### src/rtl/fifo_sync_lvl_pkg.sv
// Shared sizing helpers and reset constants for the fifo_sync_lvl FIFO.
package fifo_pkg;

    function automatic int count_width(input int depth);
        return $clog2(depth + 1);
    endfunction

    // Pointers need at least one bit even for DEPTH values where clog2 collapses.
    function automatic int ptr_width(input int depth);
        return (depth <= 2) ? 1 : $clog2(depth);
    endfunction

    localparam logic RST_DATA_BIT = 1'b0;

endpackage

### src/rtl/fifo_sync_lvl_if.sv
// Producer/consumer bus of fifo_sync_lvl; error flag signals exist only with FIFO_ERR_FLAGS_EN.
interface fifo_sync_lvl_if
    import fifo_pkg::*;
#(
    parameter int WIDTH = 8,
    parameter int DEPTH = 5,
    parameter int CW    = count_width(DEPTH)
);
    logic             i_Flush;
    logic             i_Wr_DV;
    logic [WIDTH-1:0] i_Wr_Data;
    logic [CW-1:0]    i_AF_Level;
    logic             o_AF_Flag;
    logic             o_Full;
    logic             i_Rd_En;
    logic             o_Rd_DV;
    logic [WIDTH-1:0] o_Rd_Data;
    logic [CW-1:0]    i_AE_Level;
    logic             o_AE_Flag;
    logic             o_Empty;
    logic [CW-1:0]    o_Count;
`ifdef FIFO_ERR_FLAGS_EN
    logic             o_Wr_Ovf;
    logic             o_Rd_Unf;

    modport slave (
        input  i_Flush, i_Wr_DV, i_Wr_Data, i_AF_Level, i_Rd_En, i_AE_Level,
        output o_AF_Flag, o_Full, o_Rd_DV, o_Rd_Data, o_AE_Flag, o_Empty, o_Count,
        output o_Wr_Ovf, o_Rd_Unf
    );
    modport master (
        output i_Flush, i_Wr_DV, i_Wr_Data, i_AF_Level, i_Rd_En, i_AE_Level,
        input  o_AF_Flag, o_Full, o_Rd_DV, o_Rd_Data, o_AE_Flag, o_Empty, o_Count,
        input  o_Wr_Ovf, o_Rd_Unf
    );
`else
    modport slave (
        input  i_Flush, i_Wr_DV, i_Wr_Data, i_AF_Level, i_Rd_En, i_AE_Level,
        output o_AF_Flag, o_Full, o_Rd_DV, o_Rd_Data, o_AE_Flag, o_Empty, o_Count
    );
    modport master (
        output i_Flush, i_Wr_DV, i_Wr_Data, i_AF_Level, i_Rd_En, i_AE_Level,
        input  o_AF_Flag, o_Full, o_Rd_DV, o_Rd_Data, o_AE_Flag, o_Empty, o_Count
    );
`endif
endinterface

### src/rtl/fifo_sync_lvl_ptr_wrap.sv
// Wrapping FIFO pointer: increments on enable, wraps DEPTH-1 -> 0, synchronous clear.
module fifo_ptr_wrap #(
    parameter int DEPTH = 5,
    parameter int PW    = 3
) (
    input  logic          i_Clk,
    input  logic          i_Rst,
    input  logic          i_Clr,
    input  logic          i_Inc,
    output logic [PW-1:0] o_Ptr
);
    logic [PW-1:0] ptr_q, ptr_d;

    // Explicit compare so non-power-of-two depths wrap correctly.
    always_comb begin
        ptr_d = ptr_q;
        if (i_Clr) begin
            ptr_d = '0;
        end else if (i_Inc) begin
            ptr_d = (ptr_q == PW'(DEPTH - 1)) ? '0 : ptr_q + PW'(1);
        end
    end

    always_ff @(posedge i_Clk) begin
        if (i_Rst) ptr_q <= '0;
        else       ptr_q <= ptr_d;
    end

    assign o_Ptr = ptr_q;
endmodule

### src/rtl/fifo_sync_lvl.sv
// Single-clock FIFO with any DEPTH, FWFT/standard read, level flags and flush.
// Optional sticky overflow/underflow flags are built when FIFO_ERR_FLAGS_EN is defined.
module fifo_sync_lvl
    import fifo_pkg::*;
#(
    parameter int WIDTH     = 8,
    parameter int DEPTH     = 5,
    parameter int MAKE_FWFT = 1,
    localparam int CW       = count_width(DEPTH),
    localparam int PW       = ptr_width(DEPTH)
) (
    input logic            i_Clk,
    input logic            i_Rst,
    fifo_sync_lvl_if.slave bus
);
    logic [WIDTH-1:0] mem_q [DEPTH];
    logic [WIDTH-1:0] rd_data_q, rd_data_d;
    logic [CW-1:0]    count_q, count_d;
    logic             rd_dv_q, rd_dv_d;
    logic [PW-1:0]    wr_ptr, rd_ptr;
    logic             full, empty, rd_accept, wr_accept;

    assign full  = (count_q == CW'(DEPTH));
    assign empty = (count_q == '0);

    // Flush wins over any same-cycle access; a read frees a slot for a write when full.
    assign rd_accept = bus.i_Rd_En && !empty && !bus.i_Flush;
    assign wr_accept = bus.i_Wr_DV && (!full || rd_accept) && !bus.i_Flush;

    always_comb begin
        count_d   = count_q + CW'(wr_accept) - CW'(rd_accept);
        rd_dv_d   = rd_accept;
        rd_data_d = rd_data_q;
        if (rd_accept) rd_data_d = mem_q[rd_ptr];
        if (bus.i_Flush) begin
            count_d   = '0;
            rd_data_d = {WIDTH{RST_DATA_BIT}};
        end
    end

    always_ff @(posedge i_Clk) begin
        if (i_Rst) begin
            count_q   <= '0;
            rd_dv_q   <= 1'b0;
            rd_data_q <= {WIDTH{RST_DATA_BIT}};
        end else begin
            count_q   <= count_d;
            rd_dv_q   <= rd_dv_d;
            rd_data_q <= rd_data_d;
        end
    end

    always_ff @(posedge i_Clk) begin
        if (!i_Rst && wr_accept) mem_q[wr_ptr] <= bus.i_Wr_Data;
    end

    fifo_ptr_wrap #(.DEPTH(DEPTH), .PW(PW)) u_wr_ptr (
        .i_Clk (i_Clk),
        .i_Rst (i_Rst),
        .i_Clr (bus.i_Flush),
        .i_Inc (wr_accept),
        .o_Ptr (wr_ptr)
    );

    fifo_ptr_wrap #(.DEPTH(DEPTH), .PW(PW)) u_rd_ptr (
        .i_Clk (i_Clk),
        .i_Rst (i_Rst),
        .i_Clr (bus.i_Flush),
        .i_Inc (rd_accept),
        .o_Ptr (rd_ptr)
    );

    // FWFT shows the head while data is present and falls back to the last popped word.
    always_comb begin
        bus.o_Rd_Data = rd_data_q;
        if (MAKE_FWFT != 0 && !empty) bus.o_Rd_Data = mem_q[rd_ptr];
    end

    assign bus.o_Rd_DV   = rd_dv_q;
    assign bus.o_Count   = count_q;
    assign bus.o_Empty   = empty;
    assign bus.o_Full    = full;
    assign bus.o_AF_Flag = (count_q >= bus.i_AF_Level);
    assign bus.o_AE_Flag = (count_q <= bus.i_AE_Level);

`ifdef FIFO_ERR_FLAGS_EN
    logic wr_ovf_q, wr_ovf_d, rd_unf_q, rd_unf_d;

    always_comb begin
        wr_ovf_d = wr_ovf_q;
        rd_unf_d = rd_unf_q;
        if (!bus.i_Flush) begin
            if (bus.i_Wr_DV && !wr_accept) wr_ovf_d = 1'b1;
            if (bus.i_Rd_En && !rd_accept) rd_unf_d = 1'b1;
        end
    end

    always_ff @(posedge i_Clk) begin
        if (i_Rst) begin
            wr_ovf_q <= 1'b0;
            rd_unf_q <= 1'b0;
        end else begin
            wr_ovf_q <= wr_ovf_d;
            rd_unf_q <= rd_unf_d;
        end
    end

    assign bus.o_Wr_Ovf = wr_ovf_q;
    assign bus.o_Rd_Unf = rd_unf_q;
`endif
endmodule

### src/flat_wrapper.sv
// flat-port wrapper written by rule: the top's interface ports become plain ports
module fifo_sync_lvl_flat import fifo_pkg::*;
#(
    parameter int WIDTH     = 8,
    parameter int DEPTH     = 5,
    parameter int MAKE_FWFT = 1,
    localparam int CW       = count_width(DEPTH),
    localparam int PW       = ptr_width(DEPTH)
)
  (i_Clk, i_Rst, bus_i_Flush, bus_i_Wr_DV, bus_i_Wr_Data, bus_i_AF_Level, bus_i_Rd_En, bus_i_AE_Level, bus_o_AF_Flag, bus_o_Full, bus_o_Rd_DV, bus_o_Rd_Data, bus_o_AE_Flag, bus_o_Empty, bus_o_Count);
  fifo_sync_lvl_if #(.WIDTH(WIDTH), .DEPTH(DEPTH)) bus_i ();
  input logic i_Clk;
  input logic i_Rst;
  input wire logic [$bits(bus_i.i_Flush)-1:0] bus_i_Flush;
  input wire logic [$bits(bus_i.i_Wr_DV)-1:0] bus_i_Wr_DV;
  input wire logic [$bits(bus_i.i_Wr_Data)-1:0] bus_i_Wr_Data;
  input wire logic [$bits(bus_i.i_AF_Level)-1:0] bus_i_AF_Level;
  input wire logic [$bits(bus_i.i_Rd_En)-1:0] bus_i_Rd_En;
  input wire logic [$bits(bus_i.i_AE_Level)-1:0] bus_i_AE_Level;
  output wire logic [$bits(bus_i.o_AF_Flag)-1:0] bus_o_AF_Flag;
  output wire logic [$bits(bus_i.o_Full)-1:0] bus_o_Full;
  output wire logic [$bits(bus_i.o_Rd_DV)-1:0] bus_o_Rd_DV;
  output wire logic [$bits(bus_i.o_Rd_Data)-1:0] bus_o_Rd_Data;
  output wire logic [$bits(bus_i.o_AE_Flag)-1:0] bus_o_AE_Flag;
  output wire logic [$bits(bus_i.o_Empty)-1:0] bus_o_Empty;
  output wire logic [$bits(bus_i.o_Count)-1:0] bus_o_Count;
  assign bus_i.i_Flush = bus_i_Flush;
  assign bus_i.i_Wr_DV = bus_i_Wr_DV;
  assign bus_i.i_Wr_Data = bus_i_Wr_Data;
  assign bus_i.i_AF_Level = bus_i_AF_Level;
  assign bus_i.i_Rd_En = bus_i_Rd_En;
  assign bus_i.i_AE_Level = bus_i_AE_Level;
  assign bus_o_AF_Flag = bus_i.o_AF_Flag;
  assign bus_o_Full = bus_i.o_Full;
  assign bus_o_Rd_DV = bus_i.o_Rd_DV;
  assign bus_o_Rd_Data = bus_i.o_Rd_Data;
  assign bus_o_AE_Flag = bus_i.o_AE_Flag;
  assign bus_o_Empty = bus_i.o_Empty;
  assign bus_o_Count = bus_i.o_Count;
  fifo_sync_lvl #(.WIDTH(WIDTH), .DEPTH(DEPTH), .MAKE_FWFT(MAKE_FWFT)) u_core (.i_Clk(i_Clk), .i_Rst(i_Rst), .bus(bus_i));
endmodule
### config.mk
export PLATFORM = ihp-sg13g2
export DESIGN_NAME = fifo_sync_lvl_flat
export DESIGN_NICKNAME = d
export VERILOG_FILES = /design/src/rtl/fifo_sync_lvl_pkg.sv /design/src/rtl/fifo_sync_lvl_if.sv /design/src/rtl/fifo_sync_lvl_ptr_wrap.sv /design/src/rtl/fifo_sync_lvl.sv /design/src/flat_wrapper.sv
export SDC_FILE = /design/constraint.sdc
export NUM_CORES = 1
export LEC_CHECK = 0
export BUFFER_PORTS_ARGS = -buffer_cell sg13g2_buf_1
export CAP_MARGIN = 20
export CELL_PAD_IN_SITES_DETAIL_PLACEMENT = 1
export CELL_PAD_IN_SITES_GLOBAL_PLACEMENT = 1
export CORE_ASPECT_RATIO = 1.75
export CORE_MARGIN = 24
export CORE_UTILIZATION = 30
export DETAILED_ROUTE_END_ITERATION = 12
export PLACE_DENSITY = 0.51
export SLEW_MARGIN = 20
export SYNTH_ARGS = -nofsm -noshare
export SYNTH_HDL_FRONTEND = slang
export SYNTH_SLANG_ARGS = --single-unit
### constraint.sdc
create_clock -name i_Clk -period 1.5 [get_ports i_Clk]
set_clock_uncertainty 0.1 [all_clocks]
set_input_delay 0.15 -clock i_Clk [delete_from_list [all_inputs] [get_ports i_Clk]]
set_output_delay 0.15 -clock i_Clk [all_outputs]
set_load 0.01 [all_outputs]
* Word level (Yosys, flattened, before mapping)
Memories as Yosys holds them, arrays and structs flattened. A register that Yosys moved wholly into a read port is not among the register bits.
Cells that the tools add are included.
** Word-level totals
- Bits in latches :: 0
- Flip-flop bits (word level) :: 18
- Logic and storage cells :: 34
- Output and inout port bits :: 16
- Bits in writable memories :: 40
- Memory bits (read-only) :: 0
- Memories :: 1
** Memories
- u_core.mem_q :: words 5, width 8, read ports 1, clocked after Yosys merged registers in 1, write ports 1, line fifo_sync_lvl.sv:16 : logic [WIDTH-1:0] mem_q [DEPTH];
** Operators by class
- Equal/unequal tests :: 3
- Shifts and indexed selects :: 0
- Muxes and demuxes :: 7
- $lt $le $gt $ge :: 2
- Reduce and logical (&&, ||, !) cells :: 12
- Multipliers :: 0
- Bitwise operators :: 0
- Divide/modulo/power cells :: 0
- Add/subtract/negate cells :: 4
** Operators by type and width (count)
- 3-bit two-way mux :: 4
- 3-bit == test, second input constant :: 3
- 8-bit two-way mux :: 1
- 3-bit by 1-bit adder with 3-bit output, second input constant :: 2
- 1-bit logical AND :: 5
- 1-bit logical NOT :: 4
- 3-bit by 1-bit adder with 3-bit output :: 1
- 3-bit greater-or-equal comparator :: 1
- 3-bit less-or-equal comparator :: 1
- 3-bit logical NOT :: 1
- 3-bit by 1-bit subtractor with 3-bit output :: 1
- 1-bit two-way mux :: 2
- 2-bit OR reduction :: 1
- 1-bit logical OR :: 1

* Longest topological paths before layout
Gate-level depths: netlist (run 1).
- Word-level depth :: 10
- Depth in mapped cells :: 7
- Mapped depth without buffers :: 5

* By module
A second synthesis (run 1) with hierarchy kept.
** Second synthesis, totals
- Cell total of the unflattened synthesis :: 264
- Area total of the unflattened synthesis :: 5297.9 sq um
** Modules (own cells, without submodules)
- fifo_sync_lvl :: sequential area each 2547.4 sq um, cells an instance 226, area each 4706.5 sq um, times used 1
- fifo_ptr_wrap :: sequential area each 147.0 sq um, cells an instance 19, area each 295.7 sq um, times used 2

* Worst setup path after synthesis (run 1)
No wires, ideal clock.
- Path type :: reg2reg
- Start :: reg u_core.count_q[0] (netlist: u_core.bus.o_Count[0])
- End :: mem u_core.mem_q[3][0]
- Slack :: 0.241 ns
- Data required time :: 1.278 ns
- Path buffers :: 2
- Stages on the path, launching flop included :: 7
- Period minus slack after synthesis :: 1.259 ns
- Data arrival time :: 1.038 ns
- Cell sequence :: dfrbpq_1 -> buf_8 -> nor2b_1 -> a21o_1 -> buf_4 -> nor3_2 -> mux2_1
** On the way
- Word-level cells in the longest chain between the ends :: 10
** RTL lines
- start: declaration :: line fifo_sync_lvl.sv:18 : logic [CW-1:0] count_q, count_d;
- start signal: assignment :: line fifo_sync_lvl.sv:47 : count_q <= count_d;
- 3-bit logical NOT :: line fifo_sync_lvl.sv:24 : assign empty = (count_q == '0);
- 1-bit logical NOT :: line fifo_sync_lvl.sv:27 : assign rd_accept = bus.i_Rd_En && !empty && !bus.i_Flush;
- 1-bit logical AND (2 in a row) :: line fifo_sync_lvl.sv:27
- 1-bit logical OR * :: line fifo_sync_lvl.sv:28 : assign wr_accept = bus.i_Wr_DV && (!full || rd_accept) && !bus.i_Flush;
- 1-bit logical AND * (2 in a row) :: line fifo_sync_lvl.sv:28
- 1-bit logical AND * :: line fifo_sync_lvl.sv:54 : if (!i_Rst && wr_accept) mem_q[wr_ptr] <= bus.i_Wr_Data;
- 1-bit two-way mux * :: line fifo_sync_lvl.sv:54
- 1-bit two-way mux (not written as such) * :: line fifo_sync_lvl.sv:54
- end: declaration :: line fifo_sync_lvl.sv:16
Every way passes the cells marked *; elsewhere a longest branch is shown, timed or not.

==> out/qor.txt, run 1 <==
Critical path cell sequence: buf_8 > buf_8 > mux2_1 > a221oi_1 > o21ai_1 > buf_2
Worst Max-Slew Pin Slew: 0.394 ns
Starting Density: 0.307
Worst Hold Class: in -> reg
Cells after Synth: 261
Number of port buffers: 34
Power Total: 4.90 mW
Metal2 wire length: 6370 um
Num rows: 46
Yosys top cell by area: dfrbpq_1
Vias in the first global route: 2,482
WHS: 0.0189 ns
Metal3 WL: 4650 um
Worst setup margin: 0.0223 ns
Leak: 666 nW
Number of cells after detailed placement: 367
Final hold viol count: 0
Synth Cell Area: 5410 um2
Tmin final: 1.48 ns
Post-route setup TNS: 0 ns
Register area share after synthesis: 0.553
First-pass GRT wire length: 17,200 um
Largest net degree at the start of global routing: 17
Tot GR Track Use: 0.0485
Share of post-route cells with drive strength above 1: 0.133
Gpl congestion: 0.511
Layout net count: 423
Number of max-fanout violations in the final report: 1
Via Count: 2,261
Relative slew slack: 0.843
Crit path capture type: primary output
PwrDens: 682 nW/um2
Finished Layout Cells: 405
Worst skew pair latency: 0.29 ns
# Max-Cap Violations: 0
Synth Warn #: 1
Commonest cells post-synth: dfrbpq_1, mux2_1, o21ai_1
Via/cell ratio: 5.58
Place WS: 0.122 ns
Most common cell in the netlist: dfrbpq_1
GR Overflow Total: 0
Layout Utilization: 0.407
Failing checks: fanout limit
Most used cell, CP: buf_8
Synth area leaders: dfrbpq_1, mux2_1, o21ai_1, a21oi_1, a221oi_1
Top sig layer: Metal4
Clock slew seen by the registers of the worst setup and hold paths: 0.03 ns
Startpoint types: register
CTS sink cnt: 61
Final instance area: 7180 um2
Post-DP Area: 6150 um2
Cts bufs inserted: 17
Maximum clock rate: 677 MHz
Post-detail-place hpwl: 8450 um
Crit-path max FO: 8
Die ar.: 33,700 um2
Final worst path period share: 0.985
CTS tree: built
Core area: 17,600 um2
I/O pin count: 35
Drt initial violations: 55
# DRC: 0
CTS max path bufs: 2
Chip width: 150 um
Unique cell type count in the Yosys netlist: 30
Avg Cell Area, Syn: 20.7 um2
Antenna violations before repair: 0
Die H: 226 um
RSZ-0062 raised after global routing: true
Num tapcells: 0
Area grow syn2layout: 32.7%
Outcome: complete, but fails checks
CP max stage delay: 0.21 ns
Arr. time, crit path: 1.23 ns
Share of the synthesized area in the top cell type: 0.553
Seq cells post-synth: 61
Post-route ant nets: 0
Post-synth top flop: dfrbpq_1
WS Path Type: reg -> out
CP delay by family, top: compound AO/OA/AOI/OAI gates
Final Slew Violations: 0
Pre-antenna DRT Iters: 4
Clk root buf: buf_8
Worst Path Buf+Inv: 3
VDD IR-drop max: 9.71 mV
Setup Viol. Count Final: 0
Routed len/inst: 27.5 um
Routed WL: 11,200 um
H-tree levels: 4
Antenna cells: 0
CP max-delay cell: dfrbpq_2
Wire length on Metal4: 131 um
WP data required: 1.25 ns
## cells in the final DEF (no fill, tap or decap), drive strengths merged, types with 2 or more instances in the layout
| master | count |
|---|---|
| nor2b | 7 |
| tiehi | 61 |
| a21oi | 18 |
| or3 | 5 |
| nor4 | 4 |
| nor2 | 9 |
| a221oi | 8 |
| dfrbpq | 61 |
| dlygate4sd3 | 2 |
| mux2 | 56 |
| nand3 | 2 |
| xnor2 | 2 |
| inv | 10 |
| buf | 90 |
| o21ai | 19 |
| nand2b | 7 |
| and3 | 2 |
| nand2 | 16 |
| a22oi | 2 |
| and2 | 9 |
| nand3b | 6 |
| nor3 | 6 |
## repair_timing
item,4_1_cts,5_1_grt
gates cloned,0,0
hold endpoints to repair,3,0
hold buffers,2,0
resized for setup,14,17
setup endpoints to repair,8,9
pin swaps,6,7
setup buffers,9,7
## state kept, by name (all words and copies together), names as in the netlist, named ones only
signal,cells
u_core.u_rd_ptr.o_Ptr,3
u_core.mem_q,40
u_core.bus.o_Rd_DV,1
u_core.u_wr_ptr.o_Ptr,3
u_core.rd_data_q,8
u_core.bus.o_Count,3
## cells by family (layout without fill, tap and decap cells)
logic type | Yosys count | count (layout) | share of synthesized area
DFF | 61 | 61 | 0.553
AOI/OAI and AO/OA | 48 | 48 | 0.0899
other | 1 | 61 | 0.00134
and+or+nand+nor | 75 | 75 | 0.133
buffers and inverters | 18 | 102 | 0.0305
xor gates and xnor gates | 2 | 2 | 0.00537
muxes | 56 | 56 | 0.188
## layer usage
layer,global-route usage,vias to the layer above
Metal1,-,1222
Metal2,0.124,1024
Metal3,0.0744,15
Metal4,0.000400,0
Metal5,0,-
## cell type report
cell class,instances,area (um2)
fill,1192,10400
inverter,7,43.5
sequential,61,2990
clock inverter,3,16.3
tie,61,443
timing repair buffer,75,671
clock buffer,17,749
multi-input combinational,181,2260
## power breakdown
part | internal, mW | switching (mW) | total (mW)
logic | 0.172 | 0.142 | 0.314
clock network | 1.60 | 0.605 | 2.20
registers | 2.34 | 0.0360 | 2.38
## path summary, 6_finish.rpt
check	start	depth (start not counted)	end	slack [ns]
worst min register to register	u_core.mem_q[4][2]	1	u_core.mem_q[4][2]	0.21
worst min-delay path	bus_i_Wr_Data[5]	2	u_core.mem_q[0][5]	0.02
worst max register to register	register	11	u_core.rd_data_q[6]	0.07
worst max-delay path	register	6	bus_o_Rd_Data[7]	0.02
No activity file was read; power rests on OpenSTA's default activity.
==> run 2, diff against run 1 <==
--- a/config.mk
+++ b/config.mk
@@ -10,10 +10,10 @@
 export CELL_PAD_IN_SITES_DETAIL_PLACEMENT = 1
 export CELL_PAD_IN_SITES_GLOBAL_PLACEMENT = 1
 export CORE_ASPECT_RATIO = 1.75
-export CORE_MARGIN = 24
 export CORE_UTILIZATION = 30
 export DETAILED_ROUTE_END_ITERATION = 12
 export PLACE_DENSITY = 0.51
+export REMOVE_ABC_BUFFERS = 1
 export SLEW_MARGIN = 20
 export SYNTH_ARGS = -nofsm -noshare
 export SYNTH_HDL_FRONTEND = slang
==> out/qor.txt, run 2 (synthesized netlist as in run 1, its figures left out) <==
Outcome: complete, but fails checks
Failing checks: fanout limit
Die H: 213 um
WP data required: 1.25 ns
WS Path Type: reg -> out
Crit-path max FO: 7
Most used cell, CP: buf_2
Relative slew slack: 0.895
Die ar.: 29,000 um2
CP max-delay cell: dfrbpq_2
Cts bufs inserted: 17
CP delay by family, top: buffers and inverters
Final hold viol count: 0
Layout Utilization: 0.407
Routed len/inst: 27.5 um
# Max-Cap Violations: 0
Leak: 664 nW
Worst Max-Slew Pin Slew: 0.263 ns
Core area: 17,500 um2
Share of post-route cells with drive strength above 1: 0.112
Pre-antenna DRT Iters: 4
Critical path cell sequence: buf_8 > mux2_1 > a221oi_1 > buf_2 > o21ai_1 > buf_2
Worst Hold Class: in -> reg
Register area: 2990 um2
Clk root buf: buf_8
I/O pin count: 35
WHS: 0.0218 ns
Vias in the first global route: 2,434
Worst setup margin: 0.0623 ns
FILL cells: 1,180
Area grow syn2layout: 31.9%
Via Count: 2,224
PwrDens: 684 nW/um2
# DRC: 0
VDD IR-drop max: 5.49 mV
CP max stage delay: 0.20 ns
Chip width: 137 um
Most frequent cells in the layout: tiehi, dfrbpq_1, mux2_1, buf_1, o21ai_1
Antenna violations before repair: 0
Starting Density: 0.309
Tot GR Track Use: 0.0560
Number of max-fanout violations in the final report: 1
Commonest non-fill, non-tap cell in the layout: tiehi
Final Slew Violations: 0
CTS max path bufs: 2
Startpoint types: register
Clock slew seen by the registers of the worst setup and hold paths: 0.03 ns
Place WS: 0.129 ns
RSZ-0062 raised after global routing: true
Post-route setup TNS: 0 ns
CTS sink cnt: 61
Gpl congestion: 0.512
Worst Path Buf+Inv: 3
Reg with most FFs: u_core.mem_q
Post-route ant nets: 0
Number of cells after detailed placement: 370
GR Overflow Total: 0
Multi-input gate area: 2250 um2
Drt initial violations: 70
Final worst path period share: 0.958
Antenna cells: 0
Num tapcells: 0
Number of port buffers: 34
Setup Viol. Count Final: 0
First-pass GRT wire length: 17,000 um
CTS tree: built
Arr. time, crit path: 1.19 ns
Finished Layout Cells: 401
Worst skew pair latency: 0.29 ns
H-tree levels: 4
Num rows: 46
Layout net count: 419
Routed WL: 11,000 um
Top flop regs: u_core.mem_q: 40 flops, u_core.rd_data_q: 8 flops
Tmin final: 1.44 ns
Maximum clock rate: 696 MHz
Number of flip-flops in the largest register: 40
Via/cell ratio: 5.55
Crit path capture type: primary output
Post-detail-place hpwl: 8500 um
Largest net degree at the start of global routing: 17
[run 2: cell count changes in the layout (fill, tap and decap cells not counted)]
cell and change:
dfrbpq_2 -1, dlygate4sd3_1 +2, a21oi_2 -1, buf_4 -2
buf_2 -4, dfrbpq_1 +1, nor2_1 +1, nor2_2 -1
a21oi_1 +1
[run 2: layout make-up]
class,instances,share of cell area
Sequential cell,61,0.419
Inverter,7,0.00611
Clock buffer,17,0.105
Clock inverter,3,0.00229
Tie cell,61,0.0621
Timing Repair Buffer,71,0.0895
Multi-Input combinational cell,181,0.316
[run 2: layer usage]
metal / vias to the layer above / wire length [um] / global-route usage / share of wire
Metal5: - / 15 / 0 / 0.0014
Metal4: 4 / 245 / 0.00217 / 0.022
Metal3: 21 / 4040 / 0.0758 / 0.37
Metal2: 989 / 6750 / 0.154 / 0.61
Metal1: 1210 / - / - / -
[run 2: timing repair]
action | 4_1_cts | 5_1_grt
endpoints found under the hold margin | 6 | 2
gates cloned | 0 | 0
pin swaps | 4 | 5
setup buffers | 3 | 4
resized for setup | 12 | 8
setup endpoints to repair | 8 | 8
hold buffers | 3 | 1
[run 2: where the power goes]
group	internal (mW)	switching, mW
Sequential	2.34	0.0377
Clock	1.60	0.598
Combinational	0.161	0.140
Total	4.10	0.776
[run 2: metrics by stage]
stage / total power, mW / area, um2
6_report: 4.88 / 7130
4_1_cts: 4.92 / 7070
3_3_place_gp: 2.67 / 6170
2_1_floorplan: 2.57 / 5720
3_5_place_dp: 2.68 / 6170
5_1_grt: 5.04 / 7130
[run 2: worst paths after layout]
| kind | from | to | slack (ns) | cells after the start |
|---|---|---|---|---|
| setup reg to reg | u_core.bus.o_Count[2] | u_core.mem_q[0][5] | 0.21 | 5 |
| hold reg to reg | u_core.mem_q[1][5] | u_core.mem_q[1][5] | 0.22 | 1 |
| setup / recovery | register | bus_o_Rd_Data[2] | 0.06 | 6 |
| hold / removal | bus_i_Wr_Data[7] | u_core.mem_q[4][7] | 0.02 | 2 |
